==> config.mk <==
export PLATFORM = ihp-sg13g2
export DESIGN_NAME = jk_seq_ctrl
export DESIGN_NICKNAME = d
export VERILOG_FILES = /design/src/rtl/jk_seq_ctrl.sv
export SDC_FILE = /design/constraint.sdc
export NUM_CORES = 1
export LEC_CHECK = 0
export ABC_AREA = 1
export BUFFER_PORTS_ARGS = -buffer_cell sg13g2_buf_2
export CAP_MARGIN = 20
export CORE_ASPECT_RATIO = 1.1
export CORE_UTILIZATION = 30
export DETAILED_ROUTE_END_ITERATION = 8
export GPL_TIMING_DRIVEN = 1
export REMOVE_ABC_BUFFERS = 1
export SETUP_SLACK_MARGIN = 0.05
export SLEW_MARGIN = 20
export SYNTH_ARGS = -nofsm -noshare
export SYNTH_HDL_FRONTEND = slang
export SYNTH_SLANG_ARGS = --single-unit
==> constraint.sdc <==
create_clock -name CLK -period 2.85 [get_ports CLK]
set_input_delay 0.57 -clock CLK [delete_from_list [all_inputs] [get_ports CLK]]
set_output_delay 0.57 -clock CLK [all_outputs]
set_load 0.1 [all_outputs]
==> src/rtl/jk_seq_ctrl.sv <==
// Timed J/K command sequencer for a WIDTH-bit JK flip-flop bank, one-shot or looped replay.
// Optional pre-sequence clear pulse compiled in with JK_SEQ_INIT_CLR_EN.
module jk_seq_ctrl #(
  parameter int WIDTH   = 4,
  parameter int DEPTH   = 4,
  parameter int DWELL_W = 8
) (
  input  logic                     CLK,
  input  logic                     Rst,
  input  logic [2*WIDTH-1:0]       Sw_In,
  input  logic                     Load,
  input  logic                     Start,
  input  logic                     Stop,
  input  logic                     Loop,
  input  logic [DWELL_W-1:0]       Dwell,
  output logic [WIDTH-1:0]         J,
  output logic [WIDTH-1:0]         K,
  output logic                     Clrn,
  output logic                     Busy,
  output logic                     Done,
  output logic [$clog2(DEPTH)-1:0] Step
);

  localparam int SW = $clog2(DEPTH);
  localparam logic [SW-1:0] LAST = SW'(DEPTH - 1);

  localparam logic [1:0] ST_IDLE = 2'd0;
`ifdef JK_SEQ_INIT_CLR_EN
  localparam logic [1:0] ST_INIT = 2'd1;
`endif
  localparam logic [1:0] ST_RUN  = 2'd2;
  localparam logic [1:0] ST_DONE = 2'd3;

  logic [1:0]         st;
  logic [2*WIDTH-1:0] slot [DEPTH];
  logic [SW-1:0]      wptr;
  logic [DWELL_W-1:0] cnt;
  logic [DWELL_W-1:0] dwell_lat;
  logic               loop_lat;

  always_ff @(posedge CLK) begin
    if (Rst) begin
      st        <= ST_IDLE;
      J         <= '0;
      K         <= '0;
      Clrn      <= 1'b1;
      Busy      <= 1'b0;
      Done      <= 1'b0;
      Step      <= '0;
      wptr      <= '0;
      cnt       <= '0;
      dwell_lat <= '0;
      loop_lat  <= 1'b0;
      for (int i = 0; i < DEPTH; i++) slot[i] <= '0;
    end else begin
      Done <= 1'b0;
      case (st)
        ST_IDLE: begin
          // Start outranks Load, Stop outranks Start
          if (Start && !Stop) begin
            loop_lat  <= Loop;
            dwell_lat <= Dwell;
            Busy      <= 1'b1;
            Step      <= '0;
`ifdef JK_SEQ_INIT_CLR_EN
            st        <= ST_INIT;
            Clrn      <= 1'b0;
`else
            st        <= ST_RUN;
            {J, K}    <= slot[0];
            cnt       <= Dwell;
`endif
          end else if (Load && !Start) begin
            slot[wptr] <= Sw_In;
            wptr       <= wptr + 1'b1;
          end
        end
`ifdef JK_SEQ_INIT_CLR_EN
        ST_INIT: begin
          Clrn <= 1'b1;
          if (Stop) begin
            st   <= ST_IDLE;
            Busy <= 1'b0;
          end else begin
            st     <= ST_RUN;
            {J, K} <= slot[0];
            cnt    <= dwell_lat;
          end
        end
`endif
        ST_RUN: begin
          if (Stop) begin
            st   <= ST_IDLE;
            J    <= '0;
            K    <= '0;
            Busy <= 1'b0;
            Step <= '0;
          end else if (cnt != '0) begin
            cnt <= cnt - 1'b1;
          end else if (Step != LAST) begin
            Step   <= Step + 1'b1;
            {J, K} <= slot[Step + 1'b1];
            cnt    <= dwell_lat;
          end else if (loop_lat) begin
            // wrap straight back to slot 0, no idle gap
            Step   <= '0;
            {J, K} <= slot[0];
            cnt    <= dwell_lat;
          end else begin
            st   <= ST_DONE;
            J    <= '0;
            K    <= '0;
            Busy <= 1'b0;
            Done <= 1'b1;
            Step <= '0;
          end
        end
        ST_DONE: st <= ST_IDLE;
        default: st <= ST_IDLE;
      endcase
    end
  end

endmodule
# --- After elaboration in Yosys (flattened, before gate mapping) ---
# Memories as Yosys holds them, arrays and structs flattened.
# Cells that the tools add are included.
word_totals:
  ff_bits: 33
  mem_bits_rw: 32
  inputBits: 22
  out_inout_bits: 13
  word_cells: 85
  n_memories: 1
op_classes:
  addsub: 3
  eq_ne: 8
  n_mux: 46
  bitwise: 2
  n_reduce_logical: 15
memory_table:
  columns: ["memory", "depth", "word_bits", "read_ports", "rd_ports_with_merged_regs", "write_ports", "line_no", "source"]
  rows:
  - ["slot", 4, 8, 2, 0, 4, "35", "logic [2*WIDTH-1:0] slot [DEPTH];"]
ops:
  columns: ["operator", "n"]
  rows:
  - ["$mux 8", 6]
  - ["$mux 4", 10]
  - ["$mux 2", 10]
  - ["$pmux 4 s2", 2]
  - ["$pmux 8 s2", 1]
  - ["$mux 1", 14]
  - ["$ne 3x3->1 const B", 3]
  - ["$pmux 2 s2", 2]
  - ["$reduce_and 4->1", 2]
  - ["$reduce_bool 8->1", 1]
  - ["$reduce_or 8->1", 1]
  - ["$sub 8x1->8 const B", 1]
  - ["$ne 2x2->1 const B", 3]
  - ["$reduce_and 3->1", 2]
  - ["$reduce_and 5->1", 1]
  - ["$reduce_or 5->1", 1]
  - ["$add 2x1->2 const B", 2]
  - ["$ne 4x4->1 const B", 1]
  - ["$eq 2x2->1 const B", 1]
  - ["$logic_and 1x1->1", 2]
  - ["$logic_not 1->1", 2]
  - ["$logic_not 2->1", 1]
  - ["$not 1->1", 2]
  - ["$pmux 1 s2", 1]
  - ["2 further kinds", 2]

# --- Logic depth before layout (Yosys ltp) ---
# Gate-level depths: netlist of run 1.
logic_depth:
  word_depth: 9
  mapped_depth: 12
  depth_no_buf: 11

# --- Worst setup path before layout of run 1 ---
# No wires, ideal clock.
synth_path:
  kind: "input-to-reg"
  start: "input Start"
  end: "memory slot[3][6] (netlist name)"
  setup_time_ns: 0.130
  t_arrival_ns: 1.349
  required_ns: 2.720
  slack_ns: 1.371
  path_stages: 9
  path_buffers: 2
  cell_sequence: "inv_1 > nand3_1 > nor2_1 > inv_1 > o21ai_1 > buf_1 > buf_1 > nand2_1 > o21ai_1"
synth_rtl:
  columns: ["item", "line_no", "source"]
  rows:
  - ["start: declaration", "12", "input logic Start,"]
  - ["end: declaration", "35", null]

# --- Worst setup path after layout of run 1 ---
layout_path:
  start: "register Step[0]"
  end: "output Step[0]"
layout_rtl:
  columns: ["item", "line_no", "source"]
  rows:
  - ["start: declaration", "21", "output logic [$clog2(DEPTH)-1:0] Step"]
  - ["start signal: assignment", "101", "Step <= Step + 1'b1;"]
# No word-level cell between the ends.

==> results.ini, run 1 <==
[place]
port_buffers = 33
place_congestion = 0.474
dp.final_hpwl_um = 9370

[route]
wire_per_inst_um = 20.7
dr_wl_metal4_um = 248
drt-vias-per-instance = 5.26
postRouteAntennaNets = 0
metal2_length_um = 6570
wl_metal3_um = 5080
firstDrtPassIters = 4
wl_um = 11900
drt_iter0_drc = 135
drc_errors = 0
routed-via-count = 3032

[die]
taps = 0
io_pins = 35
die-area_um2 = 32300
initial_core_util_pct = 31.0
core_um2 = 20300
die_height_um = 187
fp.dieW_um = 173
rows = 39

[synth]
synth_comb_area_leader = simple AND/OR/NAND/NOR gates
synth_top_area_share_pct = 50.6
avgSynthCellArea_um2 = 14.4
netlist_instances = 437
synthMuxAreaShare_pct = 0
synthDistinctLibCells = 29
seq_area_frac_synth_pct = 50.6
mappedNetlistArea_um2 = 6290
synth_compound_area_share_pct = 19.1
synth-xor-area-share_pct = 0.692
synth.area.top_cells = dfrbpq_1, o21ai_1, nand2_1
synthSimpleGateAreaFrac_pct = 21.9
yosysWarnings = 1
synth_most_common_cell = o21ai_1
synthTopCellsByCount = o21ai_1, nand2_1, dfrbpq_1, inv_1, nor2_1
synth_top_cell_by_area = dfrbpq_1
synth_top_flop_cell = dfrbpq_1
ys_ff_latch = 65

[setup_path]
worst_r2r_endpoint = Step[0]
worstPathMaxFanout = 8
worstSetupPathType = reg -> out
ff2ff_path_depth = 10
regToRegSetupSlack_ns = 1.28
worstPathArrival_ns = 1.10
startpoint_type = flop
required_ns = 2.28
r2r-start = cnt[0]
endpoint_kind = output port

[cts]
htreeDepth = 4
cts_hold_buf = 0
cts_resized = 0
clk_pin_slew_ns = 0.03
clock_sinks = 65
insertion_delay_ns = 0.30
root_buffer = buf_8
cts_inserted_buffers = 17
clockBufferDepth = 2
cts_tree = built
cts_setup_buffers = 0

[status]
violations = max-fanout violations
status = complete, but fails checks

[timing]
fin_skew_ns = 0.00883
relSlewSlack_pct = 87.6
max_freq_mhz = 597
whs_ns = 0.290
worst_pin_slew_ns = 0.310
hold_viol = 0
maxSlewViolCount = 0
finalSetupViolCount = 0
tns_ns = 0
fin_crit_sh_pct = 58.7
finalCriticalPeriod_ns = 1.67
rsz0062_at_grt = false
drv_fanout = 1

[final_layout]
diodes = 0
final_nets = 585
final_core_utilization_pct = 39.0
drive_gt1_share_pct = 13.9
areaGrowthSynthToFinish_pct = 25.9

[pwr]
finalPower_mw = 3.03
p_leak_nw = 811
power_density_nw_per_um2 = 383
peakVddDrop_v = 0.00614

[global_route]
gr-total-overflow = 0
grt_max_degree = 17
grt_pass1_vias = 3184
grt_util_all_layers_pct = 5.33
grt_antenna_before_repair = 0
grt_pass1_wl_um = 19200

[run]
drv_cap = 0

[hold_path]
whs_endpoint = slot[2][0]
hp-class = reg -> reg
hold_depth = 2
holdCritStartpoint = slot[2][0]

-- worst max path at each step --
stage / to / depth (start not counted) / slack, ns / from
final: Step[0] / 3 / 1.18 / Step[0]
after global placement: slot[3][4] / 10 / 1.08 / Start
after detailed placement: slot[3][3] / 10 / 1.04 / Start
after global routing: Step[0] / 3 / 1.07 / Step[0]
after floorplan: slot[3][2] / 7 / 1.25 / Start
after CTS: Step[0] / 3 / 1.14 / Step[0]
-- critical path: stages, from the launching register on --
cell and delay (ns):
dfrbpq_1 0.20, buf_1 0.17, buf_1 0.19, buf_2 0.26
-- report_power, final --
| group | internal (mW) | switching [mW] | total, mW |
|---|---|---|---|
| clock network | 0.855 | 0.351 | 1.21 |
| registers | 1.34 | 0.0405 | 1.39 |
| logic | 0.126 | 0.310 | 0.436 |
-- per-stage QoR --
| step | std cells | worst slack (ns) | area [µm²] |
|---|---|---|---|
| floorplan | 487 | 1.25 | 6610 |
| global route | 576 | 1.07 | 7920 |
| detailed placement | 544 | 1.04 | 7090 |
| CTS | 576 | 1.14 | 7920 |
| global placement | 544 | 1.08 | 7090 |
| finish | 576 | 1.18 | 7920 |
-- flip-flops by register name (all words and copies together) (netlist names) --
| register | cells |
|---|---|
| slot | 32 |
| cnt | 8 |
| dwell_lat | 8 |
| J | 4 |
| K | 4 |
| Step | 2 |
| st | 2 |
| wptr | 2 |
| Busy | 1 |
| Done | 1 |
| loop_lat | 1 |
-- placed cells by master, fill, tap and decap left out, types with 11 or more instances in the layout --
cell | netlist | layout
nand2_1 | 71 | 71
a21oi_1 | 35 | 35
buf_16 | 0 | 16
tiehi | 1 | 66
dfrbpq_1 | 65 | 65
buf_2 | 1 | 33
nand2_2 | 11 | 11
buf_1 | 10 | 24
o21ai_1 | 76 | 76
inv_1 | 57 | 72
nor2_1 | 54 | 54
-- final cells by class --
class	instances	area [µm²]
fillers	1302	12400
flip-flops and latches	65	3180
multi-input cells	297	2620
clock buffers	17	749
tie cells	66	479
repair buffers	57	474
inverters	59	328
clock inverters	15	81.6
-- kinds of logic after synthesis --
kind of cell	Yosys count
flip-flops	65
XOR/XNOR	3
AND/OR/NAND/NOR	168
AO/OA/AOI/OAI	126
buffers and inverters	74
other	1
-- layer usage --
metal | vias up | track usage, % | part of all wire [%]
Metal5 | - | 0 | 0
Metal4 | 0 | 0 | 2.1
Metal3 | 46 | 8.02 | 43
Metal2 | 1317 | 14.1 | 55
Metal1 | 1669 | - | -
(Power assumes the default switching activity.)
==> run 2: changes to the inputs <==
Clock period 2.85 ns to 1.36 ns, I/O delays scaled along.
==> results.ini, run 2 (same netlist as run 1, synthesis figures left out) <==
[global_route]
grt_antenna_before_repair = 0
gr-total-overflow = 0
grt_pass1_vias = 3193
grt_max_degree = 17
grt_util_all_layers_pct = 5.39
grt_pass1_wl_um = 19700

[cts]
htreeDepth = 4
clock_sinks = 65
clk_pin_slew_ns = 0.03
root_buffer = buf_8
cts_inserted_buffers = 17
clockBufferDepth = 2
insertion_delay_ns = 0.29
cts_tree = built

[final_layout]
largest_reg_flops = 32
diodes = 0
final_nets = 603
drive_gt1_share_pct = 16.5
areaGrowthSynthToFinish_pct = 30.2
top_register = slot
top_regs = slot (32), cnt (8), dwell_lat (8)
final_core_utilization_pct = 40.3
most-common-layout-cells = o21ai_1, inv_1, nand2_1
layout_commonest_cell = o21ai_1

[route]
wl_um = 11900
wire_per_inst_um = 20.0
drt_iter0_drc = 163
firstDrtPassIters = 4
postRouteAntennaNets = 0
routed-via-count = 3134
drc_errors = 0
drt-vias-per-instance = 5.28

[place]
dp.final_hpwl_um = 9330
dp_slack_ns = -0.00252
port_buffers = 33
place_congestion = 0.474

[die]
io_pins = 35
rows = 39
die_height_um = 187
initial_core_util_pct = 31.0
die-area_um2 = 32300
taps = 0
fp.dieW_um = 173
core_um2 = 20300

[setup_path]
endpoint_kind = flop
required_ns = 1.53
ff2ff_path_depth = 10
cp_slowest_cell = dfrbpq_2
slowest_delay_ns = 0.18
worstPathArrival_ns = 1.41
startpoint_type = flop
cp_common_cell = nand2_2
worstSetupPathType = reg -> reg
worstPathMaxFanout = 6
worstPathCellList = nor2_2 > nand3_1 > nor3_2 > nand3_1 > nand2_2 > nand2_2 > buf_8 > nand2b_2 > nand2_2 > a21oi_2

[pwr]
p_leak_nw = 797
p_sw_mw = 1.47
power_density_nw_per_um2 = 786
finalPower_mw = 6.43
pwr-share-comb_pct = 16.1
peakVddDrop_v = 0.0119
p_int_mw = 4.96
swShare_pct = 22.8
p_clk_share_pct = 38.8
power_frac_seq_pct = 45.1

[timing]
hold_viol = 0
drv_fanout = 1
relSlewSlack_pct = 88.6
fin_crit_sh_pct = 91.3
whs_ns = 0.149
finalSetupViolCount = 0
rsz0062_at_grt = true
finalCriticalPeriod_ns = 1.24
finalWorstSetupSlack_ns = 0.119
fin_skew_ns = 0.00744
max_freq_mhz = 806
maxSlewViolCount = 0
worst_pin_slew_ns = 0.285

[run]
drv_cap = 0

[status]
status = complete, but fails checks
violations = max-fanout violations

[hold_path]
hold_depth = 3
hp-class = in -> reg

run 2: metrics by stage:
step	cell area (µm²)	instances	setup TNS (ns)
after detailed placement	7180	551	-0.00252
after CTS	8030	583	0
after global placement	7180	551	0
final	8190	594	0
after floorplan	6610	487	-3.43
after global routing	8190	594	-0.0244
run 2: final timing paths:
kind                   start           end  slack (ns)
hold / removal      Dwell[0]  dwell_lat[0]        0.15
setup / recovery      cnt[1]          K[1]        0.12
hold reg to reg   slot[1][5]    slot[1][5]        0.29
setup reg to reg      cnt[1]          K[1]        0.12
run 2: power by group through the flow:
stage / clock network (mW) / logic, mW / registers [mW]
floorplan: 0 / 0.481 / 3.10
global placement: 0 / 0.935 / 2.92
detailed placement: 0 / 0.946 / 2.92
CTS: 2.56 / 0.960 / 2.90
global route: 2.65 / 1.15 / 2.92
finish: 2.50 / 1.04 / 2.90
run 2: final cells by class:
type,instances,area (µm²)
Fill cell,1304,12100
Sequential cell,65,3190
Multi-Input combinational cell,297,2650
Clock buffer,17,749
Timing Repair Buffer,75,715
Tie cell,66,479
Inverter,59,328
Clock inverter,15,81.6
run 2: what timing repair did:
action	in CTS	in global routing
hold buffers	0	0
endpoints found under the hold margin	0	0
setup buffers	0	11
pin swaps	0	9
resized for setup	3	14
endpoints found under the setup margin	1	48
run 2: worst max-delay path, delay by kind of cell, from the launching register on:
kind / cells / cell delay, ns
AOI/OAI and AO/OA: 1 / 0.06
DFF: 1 / 0.18
buffers and inverters: 1 / 0.13
and+or+nand+nor: 8 / 0.73
run 2: metal layers:
metal,global-route usage (%),up-vias,routed length [µm]
Metal5,0,-,3
Metal4,0,2,175
Metal3,8.18,35,5090
Metal2,14.2,1386,6630
Metal1,-,1711,-
==> run 3: changes to the inputs <==
Settings changed: BUFFER_PORTS_ARGS -buffer_cell sg13g2_buf_2 to not set, DONT_BUFFER_PORTS set to 1.
==> results.ini, run 3 (same netlist as run 1, synthesis figures left out) <==
[route]
drc_errors = 0
wire_per_inst_um = 21.4
postRouteAntennaNets = 0
wl_um = 12100
firstDrtPassIters = 4
drt_iter0_drc = 172
routed-via-count = 3041
drt-vias-per-instance = 5.35

[final_layout]
areaGrowthSynthToFinish_pct = 26.5
final_core_utilization_pct = 39.2
most-common-layout-cells = o21ai_1, nand2_1, inv_1
drive_gt1_share_pct = 13.6
layout_commonest_cell = o21ai_1
final_nets = 577
top_regs = slot (32), cnt (8), dwell_lat (8)
largest_reg_flops = 32
finalInstanceArea_um2 = 7950
diodes = 0
fillCellCount = 1318
top_register = slot

[pwr]
peakVddDrop_v = 0.0247
p_leak_nw = 808
power_density_nw_per_um2 = 805
finalPower_mw = 6.40

[cts]
clock_sinks = 65
root_buffer = buf_8
cts_inserted_buffers = 17
cts_tree = built
clk_pin_slew_ns = 0.03
htreeDepth = 4
insertion_delay_ns = 0.30
clockBufferDepth = 2

[timing]
maxSlewViolCount = 0
finalCriticalPeriod_ns = 1.22
finalWorstSetupSlack_ns = 0.138
drv_fanout = 1
rsz0062_at_grt = true
tns_ns = 0
fin_crit_sh_pct = 89.9
relSlewSlack_pct = 81.2
worst_pin_slew_ns = 0.471
max_freq_mhz = 818
finalSetupViolCount = 0
hold_viol = 0
fin_skew_ns = 0.0134

[place]
port_buffers = 0
dp.final_hpwl_um = 9280
dpl_cell_area_um2 = 6910
place_congestion = 0.473
dp_slack_ns = 0.0587

[setup_path]
worst_r2r_endpoint = cnt[1]
ff2ff_path_depth = 10
crit_start = cnt[1]
endpoint = cnt[1]
worstPathMaxFanout = 7
required_ns = 1.53
worstPathArrival_ns = 1.39
startpoint_type = flop
endpoint_kind = flop
r2r-start = cnt[1]
worstSetupPathType = reg -> reg
regToRegSetupSlack_ns = 0.14

[global_route]
gr-total-overflow = 0
grt_max_degree = 17
grt_pass1_vias = 3091
grt_pass1_wl_um = 19300
grt_util_all_layers_pct = 5.34
grt_antenna_before_repair = 0

[die]
io_pins = 35
fp.dieW_um = 173
initial_core_util_pct = 31.0
rows = 39
die-area_um2 = 32300
taps = 0
core_um2 = 20300
die_height_um = 187

[status]
status = complete, but fails checks
violations = max-fanout violations

[run]
drv_cap = 0

[hold_path]
hp-class = in -> reg

==> run 3: stage by stage <==
| step | hold slack (ns) | std cells |
|---|---|---|
| final | 0.0325 | 568 |
| after global routing | 0.00237 | 568 |
| after CTS | 0.0201 | 556 |
| after detailed placement | 0.281 | 523 |
| after global placement | 0.278 | 523 |
| after floorplan | 0.267 | 487 |
==> run 3: timing repair <==
item / 4_1_cts / 5_1_grt
hold endpoints to repair: 0 / 1
hold buffers: 0 / 2
pin swaps: 0 / 14
setup buffers: 1 / 10
endpoints found under the setup margin: 2 / 46
gates resized for setup: 3 / 19
==> run 3: how the worst min path moves through the flow <==
stage | cells after the start | from | slack [ns] | to
after floorplan | 2 | slot[1][2] | 0.27 | slot[1][2]
after global placement | 2 | slot[2][1] | 0.28 | slot[2][1]
after detailed placement | 2 | slot[2][0] | 0.28 | slot[2][0]
after CTS | 1 | Rst | 0.02 | Step[1]
after global routing | 1 | Rst | 0.002 | st[1]
final | 1 | Rst | 0.03 | J[2]
==> run 3: power breakdown <==
| group | switching, mW | internal [mW] | total, mW |
|---|---|---|---|
| logic | 0.644 | 0.324 | 0.967 |
| registers | 0.104 | 2.82 | 2.92 |
| clock network | 0.720 | 1.79 | 2.51 |
==> run 3: area by class of cell <==
type | count | area (µm²) | share of cell area [%]
tie cells | 66 | 479 | 6.02
clock inverters | 15 | 81.6 | 1.03
inverters | 59 | 332 | 4.18
repair buffers | 49 | 492 | 6.18
clock buffers | 17 | 749 | 9.42
multi-input cells | 297 | 2630 | 33.1
flip-flops and latches | 65 | 3190 | 40.1
==> run 3: worst max-delay path, cell delays in order (launching register included) <==
cell      delay (ns)
dfrbpq_2        0.19
nor2_2          0.07
nand3_1         0.13
nor3_2          0.11
nand3_1         0.14
nand2_2         0.08
nand2_2         0.10
buf_8           0.11
o21ai_1         0.04
nor2_1          0.06
nor2_1          0.06
==> run 3: per-layer routing <==
layer   global-route usage (%)  vias to the layer above  wire length [µm]
Metal3                    8.05                       45              5230
Metal1                       -                     1652                 -
Metal5                       0                        -                 0
Metal4                       0                        0               167
Metal2                    14.1                     1344              6730
